Note: the PDK is modified. The flow below ran on IHP SG13G2 with a modified .lib file, in which the cells' delays, pin capacitances and power were randomly rescaled. The results are therefore not those of the original IHP SG13G2. The other PDK files (.lef, .gds, wire RC) are unchanged.

File: src/rtl/digital_clock_if.sv
// Control/status bundle between the minutes/seconds counter and its users.
// The optional hours fields exist only when DIGITAL_CLOCK_HOURS_EN is defined.
interface digital_clock_if;
   logic       en;
   logic       load;
   logic [5:0] load_min;
   logic [5:0] load_sec;
   logic [5:0] sec;
   logic [5:0] min;
   logic       sec_wrap;
   logic       min_wrap;
`ifdef DIGITAL_CLOCK_HOURS_EN
   logic [4:0] load_hour;
   logic [4:0] hour;
   logic       hour_wrap;

   modport master (
      output en, load, load_min, load_sec, load_hour,
      input  sec, min, sec_wrap, min_wrap, hour, hour_wrap
   );

   modport slave (
      input  en, load, load_min, load_sec, load_hour,
      output sec, min, sec_wrap, min_wrap, hour, hour_wrap
   );
`else
   modport master (
      output en, load, load_min, load_sec,
      input  sec, min, sec_wrap, min_wrap
   );

   modport slave (
      input  en, load, load_min, load_sec,
      output sec, min, sec_wrap, min_wrap
   );
`endif
endinterface

File: src/rtl/digital_clock.sv
// Free-running mm:ss timekeeper with prescaler, saturating preset and wrap pulses.
// Define DIGITAL_CLOCK_HOURS_EN to add a 0..23 hours counter with its own wrap pulse.
module digital_clock #(
   parameter int unsigned TICKS_PER_SEC = 1
) (
   input logic           clk,
   input logic           rst_n,
   digital_clock_if.slave bus
);

   localparam int unsigned PRESC_W = (TICKS_PER_SEC > 1) ? $clog2(TICKS_PER_SEC) : 1;
   localparam logic [PRESC_W-1:0] PRESC_LAST = PRESC_W'(TICKS_PER_SEC - 1);
   localparam logic [5:0] MAX_MS = 6'd59;

   logic [PRESC_W-1:0] presc_q, presc_d;
   logic [5:0]         sec_q, sec_d;
   logic [5:0]         min_q, min_d;
   logic               secWrap_q, secWrap_d;
   logic               minWrap_q, minWrap_d;
   logic               tick;
   logic               minCarry;

   function automatic logic [5:0] sat59(input logic [5:0] v);
      return (v > MAX_MS) ? MAX_MS : v;
   endfunction

   assign tick     = bus.en && (presc_q == PRESC_LAST);
   assign minCarry = tick && (sec_q >= MAX_MS);

   // Load wins over counting regardless of en; wrap pulses only come from counting.
   always_comb begin
      presc_d   = presc_q;
      sec_d     = sec_q;
      min_d     = min_q;
      secWrap_d = 1'b0;
      minWrap_d = 1'b0;
      if (bus.load) begin
         presc_d = '0;
         sec_d   = sat59(bus.load_sec);
         min_d   = sat59(bus.load_min);
      end else if (bus.en) begin
         if (tick) begin
            presc_d = '0;
            if (minCarry) begin
               sec_d     = 6'd0;
               secWrap_d = 1'b1;
               if (min_q >= MAX_MS) begin
                  min_d     = 6'd0;
                  minWrap_d = 1'b1;
               end else begin
                  min_d = min_q + 6'd1;
               end
            end else begin
               sec_d = sec_q + 6'd1;
            end
         end else begin
            presc_d = presc_q + PRESC_W'(1);
         end
      end
   end

   always_ff @(posedge clk or negedge rst_n) begin
      if (!rst_n) begin
         presc_q   <= '0;
         sec_q     <= '0;
         min_q     <= '0;
         secWrap_q <= 1'b0;
         minWrap_q <= 1'b0;
      end else begin
         presc_q   <= presc_d;
         sec_q     <= sec_d;
         min_q     <= min_d;
         secWrap_q <= secWrap_d;
         minWrap_q <= minWrap_d;
      end
   end

   assign bus.sec      = sec_q;
   assign bus.min      = min_q;
   assign bus.sec_wrap = secWrap_q;
   assign bus.min_wrap = minWrap_q;

`ifdef DIGITAL_CLOCK_HOURS_EN
   localparam logic [4:0] MAX_HOUR = 5'd23;

   logic [4:0] hour_q, hour_d;
   logic       hourWrap_q, hourWrap_d;

   // Hours advance on the same edge that produces min_wrap, i.e. on the minute carry.
   always_comb begin
      hour_d     = hour_q;
      hourWrap_d = 1'b0;
      if (bus.load) begin
         hour_d = (bus.load_hour > MAX_HOUR) ? MAX_HOUR : bus.load_hour;
      end else if (minCarry && (min_q >= MAX_MS)) begin
         if (hour_q >= MAX_HOUR) begin
            hour_d     = 5'd0;
            hourWrap_d = 1'b1;
         end else begin
            hour_d = hour_q + 5'd1;
         end
      end
   end

   always_ff @(posedge clk or negedge rst_n) begin
      if (!rst_n) begin
         hour_q     <= '0;
         hourWrap_q <= 1'b0;
      end else begin
         hour_q     <= hour_d;
         hourWrap_q <= hourWrap_d;
      end
   end

   assign bus.hour      = hour_q;
   assign bus.hour_wrap = hourWrap_q;
`endif

endmodule

File: src/flat_wrapper.sv
// flat-port wrapper written by rule: the top's interface ports become plain ports
module digital_clock_flat 
#(
   parameter int unsigned TICKS_PER_SEC = 1
)
  (clk, rst_n, bus_en, bus_load, bus_load_min, bus_load_sec, bus_sec, bus_min, bus_sec_wrap, bus_min_wrap);
  digital_clock_if bus_i ();
  input logic clk;
  input logic rst_n;
  input wire logic [$bits(bus_i.en)-1:0] bus_en;
  input wire logic [$bits(bus_i.load)-1:0] bus_load;
  input wire logic [$bits(bus_i.load_min)-1:0] bus_load_min;
  input wire logic [$bits(bus_i.load_sec)-1:0] bus_load_sec;
  output wire logic [$bits(bus_i.sec)-1:0] bus_sec;
  output wire logic [$bits(bus_i.min)-1:0] bus_min;
  output wire logic [$bits(bus_i.sec_wrap)-1:0] bus_sec_wrap;
  output wire logic [$bits(bus_i.min_wrap)-1:0] bus_min_wrap;
  assign bus_i.en = bus_en;
  assign bus_i.load = bus_load;
  assign bus_i.load_min = bus_load_min;
  assign bus_i.load_sec = bus_load_sec;
  assign bus_sec = bus_i.sec;
  assign bus_min = bus_i.min;
  assign bus_sec_wrap = bus_i.sec_wrap;
  assign bus_min_wrap = bus_i.min_wrap;
  digital_clock #(.TICKS_PER_SEC(TICKS_PER_SEC)) u_core (.clk(clk), .rst_n(rst_n), .bus(bus_i));
endmodule
File: config.mk
export PLATFORM = ihp-sg13g2
export DESIGN_NAME = digital_clock_flat
export DESIGN_NICKNAME = d
export VERILOG_FILES = /design/src/rtl/digital_clock_if.sv /design/src/rtl/digital_clock.sv /design/src/flat_wrapper.sv
export SDC_FILE = /design/constraint.sdc
export NUM_CORES = 1
export LEC_CHECK = 0
export BUFFER_PORTS_ARGS = -buffer_cell sg13g2_buf_2
export CORE_UTILIZATION = 28
export CTS_BUF_LIST = sg13g2_buf_16
export DETAILED_ROUTE_END_ITERATION = 8
export GPL_ROUTABILITY_DRIVEN = 0
export LIB_FILES = /design/modified/sg13g2_stdcell_typ_1p20V_25C.lib
export SYNTH_ARGS = -nofsm -noshare
export SYNTH_HDL_FRONTEND = slang
export SYNTH_SLANG_ARGS = --single-unit
File: constraint.sdc
create_clock -name clk -period 0.8 [get_ports clk]
set_input_delay 0 -clock clk [delete_from_list [all_inputs] [get_ports clk]]
set_output_delay 0 -clock clk [all_outputs]
set_load 0.01 [all_outputs]
File: ihp-sg13g2_excerpts/config.mk
# Excerpt of ihp-sg13g2/config.mk
# The design's config.mk overrides what is set with ?=.
export DONT_USE_CELLS += \
sg13g2_lgcp_1 \
sg13g2_sighold \
sg13g2_slgcp_1 \
sg13g2_dfrbp_2
export IO_PLACER_V ?= Metal2
export IO_PLACER_H ?= Metal3
export MIN_ROUTING_LAYER    ?= Metal2
export MAX_ROUTING_LAYER    ?= Metal5
File: ihp-sg13g2_excerpts/tech.lef
# Excerpt of ihp-sg13g2/lef/sg13g2_tech.lef
LAYER Metal2
  TYPE ROUTING ;
  DIRECTION VERTICAL ;
  PITCH 0.48 ;
  WIDTH 0.20 ;
END Metal2
LAYER Metal3
  TYPE ROUTING ;
  DIRECTION HORIZONTAL ;
  PITCH 0.42 ;
  WIDTH 0.20 ;
END Metal3
LAYER Metal4
  TYPE ROUTING ;
  DIRECTION VERTICAL ;
  PITCH 0.48 ;
  WIDTH 0.20 ;
END Metal4
LAYER Metal5
  TYPE ROUTING ;
  DIRECTION HORIZONTAL ;
  PITCH 0.42 ;
  WIDTH 0.20 ;
END Metal5
# Excerpt of ihp-sg13g2/lef/sg13g2_stdcell.lef
SITE CoreSite
  CLASS CORE ;
  SIZE 0.48 BY 3.78 ;
END CoreSite
File: ihp-sg13g2_excerpts/setRC.tcl
# Excerpt of ihp-sg13g2/setRC.tcl
# Resistance in kohm and capacitance in pF, per um of wire. Final timing uses extracted values instead.
set_layer_rc -layer Metal2 -resistance 2.53519E-03 -capacitance 1.69121E-04
set_layer_rc -layer Metal3 -resistance 1.54329E-03 -capacitance 1.82832E-04
set_layer_rc -layer Metal4 -resistance 6.31424E-04 -capacitance 1.66454E-04
set_layer_rc -layer Metal5 -resistance 6.84051E-04 -capacitance 8.57431E-05
set_wire_rc -signal -resistance 2.07259E-03 -capacitance 1.73072E-04
set_wire_rc -clock -resistance 2.48603E-03 -capacitance 1.44812E-04
File: ihp-sg13g2_excerpts/modified/cells.lib
/* Modified .lib (not the original IHP SG13G2 values) */
/* An excerpt, not the whole library; the values are the modified ones that the flow read. Cells:
   for some kinds of gate, the type with the most instances after synthesis. It also covers part of
   the worst setup path after synthesis. Delay tables are given for some arcs of that path, cut to
   the rows and columns near its slews and loads. Of an arc's conditions, only those that set its
   delay on the path are kept. Further tables are examples, with their first few index points only.
   Other cells, attributes and tables are omitted. */
/* /design/modified/sg13g2_stdcell_typ_1p20V_25C.lib (modified) */
library (sg13g2_stdcell_typ_1p20V_25C) {
  delay_model : table_lookup;
  capacitive_load_unit (1,pf);
  leakage_power_unit : "1pW";
  time_unit : "1ns";
  voltage_unit : "1V";
  nom_voltage : 1.2;
  power_lut_template (POWER_7x7ds1) {
    variable_1 : input_transition_time;
    variable_2 : total_output_net_capacitance;
  }
  lu_table_template (TIMING_DELAY_7x7ds1) {
    variable_1 : input_net_transition;
    variable_2 : total_output_net_capacitance;
  }
  power_lut_template (passive_POWER_7x1ds1) {
    variable_1 : input_transition_time;
  }
  cell (sg13g2_a21o_1) {
    area : 12.7008;
    pin (X) {
      direction : "output";
      function : "((A1*A2)+B1)";
      timing () {
        related_pin : "A2";
        timing_sense : positive_unate;
        timing_type : combinational;
        when : "!B1";
        cell_rise (TIMING_DELAY_7x7ds1) {
          index_1 ("0.0966, 0.174");
          index_2 ("0.001, 0.0234, 0.039");
          values ( \
            "0.108478, 0.173808, 0.214198", \
            "0.130797, 0.197135, 0.237592" \
          );
        }
      }
    }
    pin (A1) {
      direction : "input";
      capacitance : 0.00274476;
    }
    pin (A2) {
      direction : "input";
      capacitance : 0.00283541;
    }
    pin (B1) {
      direction : "input";
      capacitance : 0.00265795;
    }
  }
  cell (sg13g2_a21oi_1) {
    area : 9.072;
    cell_leakage_power : 148.82;
    pin (Y) {
      direction : "output";
      function : "!((A1*A2)+B1)";
      internal_power () {
        related_pin : "B1";
        rise_power (POWER_7x7ds1) {
          index_1 ("0.0186, 0.0966, 0.174");
          index_2 ("0.001, 0.0234, 0.039");
          values ( \
            "0.00271188, 0.00325296, 0.00320304", \
            "0.00264, 0.00295201, 0.00301009", \
            "0.00282622, 0.00285944, 0.0029314" \
          );
        }
      }
    }
    pin (A1) {
      direction : "input";
      capacitance : 0.00304406;
    }
    pin (A2) {
      direction : "input";
      capacitance : 0.00307998;
    }
    pin (B1) {
      direction : "input";
      capacitance : 0.00290707;
    }
  }
  cell (sg13g2_and2_1) {
    area : 9.072;
    cell_leakage_power : 305.494;
    pin (X) {
      direction : "output";
      function : "(A*B)";
      timing () {
        related_pin : "A";
        timing_sense : positive_unate;
        timing_type : combinational;
        cell_rise (TIMING_DELAY_7x7ds1) {
          index_1 ("0.0186, 0.0966, 0.174");
          index_2 ("0.001, 0.0234, 0.039");
          values ( \
            "0.0490601, 0.0999607, 0.132301", \
            "0.0728805, 0.124501, 0.156785", \
            "0.0885121, 0.140744, 0.173196" \
          );
        }
      }
    }
    pin (A) {
      direction : "input";
      capacitance : 0.00289852;
    }
    pin (B) {
      direction : "input";
      capacitance : 0.00289118;
    }
  }
  cell (sg13g2_buf_4) {
    area : 14.5152;
    cell_leakage_power : 620.731;
    pin (X) {
      direction : "output";
      function : "A";
      timing () {
        related_pin : "A";
        timing_sense : positive_unate;
        timing_type : combinational;
        cell_fall (TIMING_DELAY_7x7ds1) {
          index_1 ("0.0186, 0.0966");
          index_2 ("0.001, 0.0936");
          values ( \
            "0.0655668, 0.132978", \
            "0.104837, 0.173308" \
          );
        }
      }
    }
    pin (A) {
      direction : "input";
      capacitance : 0.00359109;
    }
  }
  cell (sg13g2_dfrbpq_1) {
    area : 48.9888;
    cell_leakage_power : 750.459;
    pin (Q) {
      direction : "output";
      function : "IQ";
      timing () {
        related_pin : "CLK";
        timing_sense : non_unate;
        timing_type : rising_edge;
        cell_rise (TIMING_DELAY_7x7ds1) {
          index_1 ("0.0186, 0.0966");
          index_2 ("0.001, 0.0234, 0.039");
          values ( \
            "0.129739, 0.183891, 0.219844", \
            "0.160923, 0.215553, 0.251601" \
          );
        }
      }
    }
    pin (CLK) {
      direction : "input";
      capacitance : 0.00252041;
      internal_power () {
        rise_power (passive_POWER_7x1ds1) {
          index_1 ("0.0186, 0.0966");
          values ( \
            "0.0119305, 0.0115133" \
          );
        }
      }
    }
    pin (D) {
      direction : "input";
      capacitance : 0.00129185;
    }
    pin (RESET_B) {
      direction : "input";
      capacitance : 0.00462886;
    }
    ff (IQ,IQN) {
      clear : "RESET_B'";
      clocked_on : "CLK";
      next_state : "D";
    }
  }
  cell (sg13g2_inv_1) {
    area : 5.4432;
    cell_leakage_power : 70.5636;
    pin (Y) {
      direction : "output";
      function : "!(A)";
      timing () {
        related_pin : "A";
        timing_sense : negative_unate;
        timing_type : combinational;
        cell_rise (TIMING_DELAY_7x7ds1) {
          index_1 ("0.0186, 0.0966");
          index_2 ("0.001, 0.0234");
          values ( \
            "0.0207703, 0.0857459", \
            "0.0402317, 0.128653" \
          );
        }
      }
    }
    pin (A) {
      direction : "input";
      capacitance : 0.00301082;
    }
  }
  cell (sg13g2_mux2_1) {
    area : 18.144;
    cell_leakage_power : 527.165;
    pin (X) {
      direction : "output";
      function : "(!S*A0)+(S*A1)";
      timing () {
        related_pin : "S";
        timing_sense : negative_unate;
        timing_type : combinational;
        when : "(A0 * !A1)";
        cell_rise (TIMING_DELAY_7x7ds1) {
          index_1 ("0.0186, 0.0966");
          index_2 ("0.001, 0.0234, 0.039");
          values ( \
            "0.0889827, 0.142299, 0.175935", \
            "0.114625, 0.168021, 0.201668" \
          );
        }
      }
    }
    pin (A0) {
      direction : "input";
      capacitance : 0.00294738;
    }
    pin (A1) {
      direction : "input";
      capacitance : 0.00305769;
    }
    pin (S) {
      direction : "input";
      capacitance : 0.00535333;
    }
  }
  cell (sg13g2_nand2_1) {
    area : 7.2576;
    cell_leakage_power : 112.119;
    pin (Y) {
      direction : "output";
      function : "!(A*B)";
    }
    pin (A) {
      direction : "input";
      capacitance : 0.00282821;
    }
    pin (B) {
      direction : "input";
      capacitance : 0.00291856;
    }
  }
  cell (sg13g2_nand4_1) {
    area : 10.8864;
    pin (Y) {
      direction : "output";
      function : "!(A*B*C*D)";
      timing () {
        related_pin : "D";
        timing_sense : negative_unate;
        timing_type : combinational;
        cell_fall (TIMING_DELAY_7x7ds1) {
          index_1 ("0.0186, 0.0966");
          index_2 ("0.001, 0.0234");
          values ( \
            "0.0879337, 0.276543", \
            "0.115322, 0.307384" \
          );
        }
      }
    }
    pin (A) {
      direction : "input";
      capacitance : 0.00281361;
    }
    pin (B) {
      direction : "input";
      capacitance : 0.00295013;
    }
    pin (C) {
      direction : "input";
      capacitance : 0.00296849;
    }
    pin (D) {
      direction : "input";
      capacitance : 0.00293935;
    }
  }
  cell (sg13g2_nor2_1) {
    area : 7.2576;
    cell_leakage_power : 106.971;
    pin (Y) {
      direction : "output";
      function : "!(A+B)";
      timing () {
        related_pin : "A";
        timing_sense : negative_unate;
        timing_type : combinational;
        cell_rise (TIMING_DELAY_7x7ds1) {
          index_1 ("0.0186, 0.0966, 0.174");
          index_2 ("0.001, 0.0234");
          values ( \
            "0.0302025, 0.1245", \
            "0.0472396, 0.146909", \
            "0.056497, 0.166461" \
          );
        }
      }
    }
    pin (A) {
      direction : "input";
      capacitance : 0.00261498;
    }
    pin (B) {
      direction : "input";
      capacitance : 0.00251039;
    }
  }
  cell (sg13g2_o21ai_1) {
    area : 9.072;
    cell_leakage_power : 233.018;
    pin (Y) {
      direction : "output";
      function : "!((A1+A2)*B1)";
      timing () {
        related_pin : "A1";
        timing_sense : negative_unate;
        timing_type : combinational;
        cell_rise (TIMING_DELAY_7x7ds1) {
          index_1 ("0.0186, 0.0966, 0.174");
          index_2 ("0.001, 0.0234");
          values ( \
            "0.0761993, 0.254935", \
            "0.108697, 0.291876", \
            "0.129828, 0.323492" \
          );
        }
      }
      internal_power () {
        related_pin : "B1";
        rise_power (POWER_7x7ds1) {
          index_1 ("0.0186, 0.0966, 0.174");
          index_2 ("0.001, 0.0234, 0.039");
          values ( \
            "0.00122556, 0.00159721, 0.00159169", \
            "0.00111457, 0.0014264, 0.00145461", \
            "0.00122187, 0.00132172, 0.0014204" \
          );
        }
      }
    }
    pin (A1) {
      direction : "input";
      capacitance : 0.00259609;
    }
    pin (A2) {
      direction : "input";
      capacitance : 0.00257226;
    }
    pin (B1) {
      direction : "input";
      capacitance : 0.00247142;
    }
  }
  cell (sg13g2_or2_1) {
    area : 9.072;
    cell_leakage_power : 237.833;
    pin (X) {
      direction : "output";
      function : "(A+B)";
      timing () {
        related_pin : "A";
        timing_sense : positive_unate;
        timing_type : combinational;
        cell_rise (TIMING_DELAY_7x7ds1) {
          index_1 ("0.0186, 0.0966");
          index_2 ("0.001, 0.0234, 0.039");
          values ( \
            "0.040584, 0.0880855, 0.119357", \
            "0.0673419, 0.11522, 0.14653" \
          );
        }
      }
    }
    pin (A) {
      direction : "input";
      capacitance : 0.00214781;
    }
    pin (B) {
      direction : "input";
      capacitance : 0.00199849;
    }
  }
  cell (sg13g2_xnor2_1) {
    area : 14.5152;
    cell_leakage_power : 274.621;
    pin (Y) {
      direction : "output";
      function : "!(A^B)";
      timing () {
        related_pin : "A";
        timing_sense : non_unate;
        timing_type : combinational;
        cell_rise (TIMING_DELAY_7x7ds1) {
          index_1 ("0.0186, 0.0966, 0.174");
          index_2 ("0.001, 0.0234, 0.039");
          values ( \
            "0.042429, 0.145404, 0.215551", \
            "0.0639115, 0.170495, 0.240926", \
            "0.0772568, 0.192166, 0.263206" \
          );
        }
      }
    }
    pin (A) {
      direction : "input";
      capacitance : 0.00494718;
    }
    pin (B) {
      direction : "input";
      capacitance : 0.00447771;
    }
  }
}
(results with the modified .lib)
## Word level (Yosys, flattened, before mapping)

Cells that the tools add are included.

| word-level totals | value |
|---|---|
| bits in latches | 0 |
| bits in read-only memories | 0 |
| bits of input ports | 16 |
| memory bits (writable) | 0 |
| bits in registers | 15 |
| memories | 0 |

| cells by class | value |
|---|---|
| bitwise operators | 1 |
| magnitude comparators | 4 |
| mux-type cells | 23 |
| reduce and logical (&&, ||, !) cells | 7 |
| $add $sub $neg | 3 |
| multipliers | 0 |
| shift operators | 0 |
| equal/unequal tests | 0 |
| divide/modulo/power cells | 0 |

Operator list:

| operator | count |
|---|---|
| $mux 6 | 11 |
| $add 6x1->6 const B | 2 |
| $ge 6x6->1 const B | 2 |
| $gt 6x6->1 const B | 2 |
| $mux 1 | 12 |
| $reduce_bool 2->1 | 3 |
| $reduce_and 3->1 | 1 |
| $logic_and 1x1->1 | 2 |
| $reduce_and 2->1 | 1 |
| $add 1x1->1 const B | 1 |
| $not 1->1 | 1 |

## Longest topological paths before layout

| logic depth | value |
|---|---|
| depth after elaboration | 7 |
| depth in mapped cells | 5 |
| depth with buffers taken out | 4 |

## Worst setup path after synthesis

No wires, ideal clock.

| timing | value |
|---|---|
| path kind | flip-flop to flip-flop |
| start | reg u_core.sec_q[0], in the netlist u_core.bus.sec[0] |
| end | reg u_core.min_q[2], in the netlist u_core.bus.min[2] |
| path slack | -0.007 ns |
| data arrival time | 0.709 ns |
| cell stages (with the launch flop) | 6 |
| data required time | 0.701 ns |
| clock period less this slack | 0.807 ns |
| path buffers | 1 |
| setup time | 0.099 ns |
| cell sequence | dfrbpq_1 a21o_1 nand4_1 buf_4 mux2_1 nand2_2 |

| between the ends | value |
|---|---|
| longest elaborated chain between the ends | 4 |

RTL lines:

| item | line | text |
|---|---|---|
| from (decl) | digital_clock.sv:16 | `logic [5:0] sec_q, sec_d;` |
| from (signal assigned) | digital_clock.sv:65 | `sec_q <= '0;` |
| from (signal assigned) | digital_clock.sv:71 | `sec_q <= sec_d;` |
| $ge 6x6->1 | digital_clock.sv:28 | `assign minCarry = tick && (sec_q >= MAX_MS);` |
| $logic_and 1x1->1 | digital_clock.sv:28 |  |
| $reduce_bool 2->1 (no source line) | -- |  |
| $reduce_and 3->1 (no source line) | -- |  |
| to (signal assigned) | digital_clock.sv:72 | `min_q <= min_d;` |
| to (decl) | digital_clock.sv:17 | `logic [5:0] min_q, min_d;` |

Every way passes these cells.
A chain may end at the register's enable or synchronous reset.

## Worst setup path after layout

Ends and elaborated chain as after synthesis.

## Use of the excerpt's cells after synthesis

Cells by type:

| cell | count | area (um^2) |
|---|---|---|
| dfrbpq_1 | 15 | 734.8 |
| a21oi_1 | 9 | 81.6 |
| o21ai_1 | 9 | 81.6 |
| nand2_1 | 7 | 50.8 |
| nor2_1 | 7 | 50.8 |
| inv_1 | 7 | 38.1 |
| nand4_1 | 4 | 43.5 |
| and2_1 | 4 | 36.3 |
| mux2_1 | 2 | 36.3 |
| buf_4 | 1 | 14.5 |
| xnor2_1 | 1 | 14.5 |
| a21o_1 | 1 | 12.7 |
| or2_1 | 1 | 9.1 |
| other types (19) | 42 | 480.6 |
| total | 110 | 1,685.4 |

## Cell delays on the worst setup path before layout

No wires, ideal clock.

| start of the path | value |
|---|---|
| path kind | flip-flop to flip-flop |
| launch clock arrival | 0.0000 ns |

Arcs:

| cell | pins | edges | slew at the input (ns) | fanout | output load (pF) | cell delay (ns) | output arrival (ns) |
|---|---|---|---|---|---|---|---|
| dfrbpq_1 | CLK -> Q | rise -> rise | 0.0000 | 9 | 0.0326 | 0.1976 | 0.1976 |
| a21o_1 | A2 -> X | rise -> rise | 0.1162 | 2 | 0.0060 | 0.1287 | 0.3263 |
| nand4_1 | D -> Y | rise -> fall | 0.0381 | 1 | 0.0034 | 0.1154 | 0.4417 |
| buf_4 | A -> X | fall -> fall | 0.0909 | 10 | 0.0319 | 0.1248 | 0.5665 |
| mux2_1 | S -> X | fall -> rise | 0.0429 | 1 | 0.0056 | 0.1078 | 0.6744 |
| nand2_2 | A -> Y | rise -> fall | 0.0327 | 1 | 0.0013 | 0.0342 | 0.7085 |

| at the end point | value |
|---|---|
| data arrival time | 0.7085 ns |
| data required time | 0.7011 ns |
| path slack | -0.0074 ns |

(results with the modified .lib)
==> results.toml <==
[timing]
clock_skew_ns = 0.00182
rsz0062_at_grt = "yes"
min_period_ns = 0.813
final.period_utilization_pct = 102
fmax_mhz = 1230
worstMarginPinSlew_ns = 0.193
slew_headroom_pct = 92.3
fin_tns_setup_ns = -0.0130
hold_violations = 0
setup_viol = 1
drv_fanout = 0
drv_slew = 0
timing.final.ws_setup_ns = -0.0130

[logic_synthesis]
synth_mux_area_share_pct = 3.34
synth_comb_area_leader = "simple AND/OR/NAND/NOR gates"
seq_area_frac_synth_pct = 43.6
synth_compound_area_share_pct = 16.9
synth_cell_types = 32
synthCells = 110
synthTopCellsByArea = "dfrbpq_1, a21oi_1, o21ai_1"
ys_warn_count = 1
synth_fp_nets = 126
synth_area_leader_cell = "dfrbpq_1"
yosys.area_share.simple_pct = 31.2
syn_area_per_cell_sq_um = 15.3
synth-main-ff-cell = "dfrbpq_1"
synth_top_area_share_pct = 43.6
synth-xor-area-share_pct = 0.861
syn_area_sq_um = 1690
synth-seq-cells = 15

[critical_path]
start_kind = "flop"
cp.required_ns = 0.84
crit_type = "flop to flop"
crit_path_end_kind = "flop"
cp_slowest_cell = "dfrbpq_2"
cp_max_fo = 4
cp.arrival_ns = 0.86
cpPeakStageDelay_ns = 0.15
cp_cell_sequence = "a21o_1 -> nand4_1 -> buf_2 -> mux2_1 -> nand2_2"

[power]
powerDensity_nw_per_um2 = 1110
p_int_mw = 2.11
seq_power_share_pct = 46.5
switching_share_pct = 20.4
clockPowerShare_pct = 39.2
ir_drop_mv = 5.60
leakage_nw = 384
p_switching_uw = 542
comb_power_share_pct = 14.3
finalPower_mw = 2.66

[placement]
dp_slack_ns = -0.00565
dpl.hpwl_mm = 3.19
port_buffers = 29
dpl.cell_count = 152
placed_area_sq_um = 2050

[layout]
stdcell_count = 167
fin_nets = 182
n_antenna_cell = 0
num-fill-cells = 397
stdcell_area_sq_um = 2400
multi_input_area_sq_um = 898
area_growth_pct = 42.2
seq_area_sq_um = 740
drive_gt1_share_pct = 33.5

[die]
die_w_microns = 113
core_area_sq_um = 5840
start_util_pct = 28.9
row_count = 20
taps = 0
fp.dieH_microns = 113
dieArea_sq_um = 12700
ioPinCount = 30

[clock_tree]
clock_sinks = 15
cts_made_buffers = 5
htree_levels = 2
clock_latency_ns = 0.14
clock_path_buffers = 2
path_clk_slew_ns = 0.02
cts_tree = "done"
root_buffer = "buf_16"

[global_routing]
grt_usage_pct = 4.71
gr-total-overflow = 0
grt_max_degree = 9
grt_pass1_vias = 1012
antenna_found_initial = 0
grt_pass1_wl_mm = 6.42

[routing]
wire_per_inst_microns = 24.7
vias = 995
first_pass_iters = 4
drtIter0Drc = 43
via_per_inst = 5.96
drc = 0
finalWirelength_mm = 4.13
ant_nets = 0

[run_status]
violations = "negative setup slack"
status = "finished with violations"

[flow_run]
cap_viol_max_count = 0

[hold_path]
hp-class = "input pin to flop"
## critical path: cells and delay by family (launching register included)
family,cells,cell delay (ns)
and+or+nand+nor,2,0.19
DFF,1,0.15
buffers and inverters,1,0.15
muxes,1,0.12
AOI/OAI and AO/OA,1,0.10
## Yosys cell counts (2+ instances only)
| library cell | n |
|---|---|
| nand4_1 | 4 |
| o21ai_1 | 9 |
| nor2_1 | 7 |
| inv_1 | 7 |
| nand3_1 | 4 |
| nor4_1 | 2 |
| nand2b_1 | 5 |
| a221oi_1 | 2 |
| nand2_1 | 7 |
| a22oi_1 | 6 |
| and3_1 | 2 |
| and4_1 | 2 |
| nor3_1 | 6 |
| mux2_1 | 2 |
| a21oi_1 | 9 |
| dfrbpq_1 | 15 |
| and2_1 | 4 |
| nand3b_1 | 3 |
## power by group through the flow
stage,clock (mW),sequential [mW],combinational (mW)
2_1_floorplan,0,1.25,0.168
3_3_place_gp,0,1.23,0.345
3_5_place_dp,0,1.23,0.354
4_1_cts,1.05,1.23,0.361
5_1_grt,1.09,1.24,0.422
6_report,1.04,1.23,0.379
## through the flow
step                utilization (%)  hold WS (ns)
floorplan                         -        0.0446
global placement               35.1         0.126
detailed placement             35.1         0.128
CTS                            39.7        0.0123
global route                   41.0        0.0201
finish                         41.0        0.0199
## registers in the layout (all words and copies together) (netlist names)
name / cells
u_core.bus.sec: 6
u_core.bus.sec_wrap: 1
u_core.presc_q: 1
u_core.bus.min_wrap: 1
u_core.bus.min: 6
## cell type report
type	count	share of cell area, %
clock inverter	3	0.681
sequential	15	30.9
multi-input combinational	85	37.5
inverter	7	1.59
clock buffer	5	9.46
timing repair buffer	52	19.9
## cell families (layout without fill, tap and decap cells)
| family | Yosys count | in the layout |
|---|---|---|
| muxes | 3 | 3 |
| DFF | 15 | 15 |
| and+or+nand+nor | 53 | 53 |
| buffers and inverters | 10 | 67 |
| AOI/OAI and AO/OA | 28 | 28 |
| xor gates and xnor gates | 1 | 1 |
## layout by cell type (no fill, tap or decap), types with 2 or more instances in the layout
| master | netlist | layout |
|---|---|---|
| buf_2 | 1 | 34 |
| dfrbpq_2 | 0 | 3 |
| nor2_1 | 7 | 7 |
| nor4_1 | 2 | 2 |
| and2_1 | 4 | 4 |
| mux2_1 | 2 | 2 |
| a21oi_1 | 9 | 6 |
| inv_1 | 7 | 10 |
| dfrbpq_1 | 15 | 12 |
| a21oi_2 | 1 | 4 |
| and3_1 | 2 | 2 |
| nand2b_1 | 5 | 5 |
| buf_1 | 1 | 13 |
| buf_16 | 0 | 5 |
| a22oi_1 | 6 | 6 |
| nand3b_1 | 3 | 3 |
| o21ai_1 | 9 | 9 |
| nand4_1 | 4 | 4 |
| and4_1 | 2 | 2 |
| a221oi_1 | 2 | 2 |
| nand2_1 | 7 | 7 |
| nor3_1 | 6 | 6 |
| buf_4 | 1 | 4 |
| nand3_1 | 4 | 4 |
## repair_timing
item,CTS,global route
endpoints found under the hold margin,1,0
hold buffers,1,0
pin swaps,0,11
gates resized for setup,2,9
setup buffers,0,6
setup endpoints to repair,3,12
## routing by layer
metal	part of all wire, %	routed length (microns)	global-route usage [%]	vias to the layer above
Metal3	47	1940	7.60	10
Metal5	0	0	0	-
Metal2	52	2150	11.6	455
Metal1	-	-	-	530
Metal4	0.85	35	0.115	0
## worst paths after layout
kind	from	to	slack (ns)	depth (start not counted)
max in group asynchronous	rst_n	u_core.bus.min[0]$_DFFE_PN0P_	0.49	2
hold reg to reg	u_core.presc_q$_DFFE_PN0P_	u_core.presc_q$_DFFE_PN0P_	0.24	2
setup reg to reg	u_core.bus.sec[0]$_DFFE_PN0P_	u_core.bus.min[2]$_DFFE_PN0P_	-0.01	5
min in group asynchronous	rst_n	u_core.bus.min[4]$_DFFE_PN0P_	0.10	1
hold / removal	bus_load_sec[1]	u_core.bus.sec[1]$_DFFE_PN0P_	0.02	3
setup / recovery	u_core.bus.sec[0]$_DFFE_PN0P_	u_core.bus.min[2]$_DFFE_PN0P_	-0.01	5
Power figures use the tool's default switching activity.
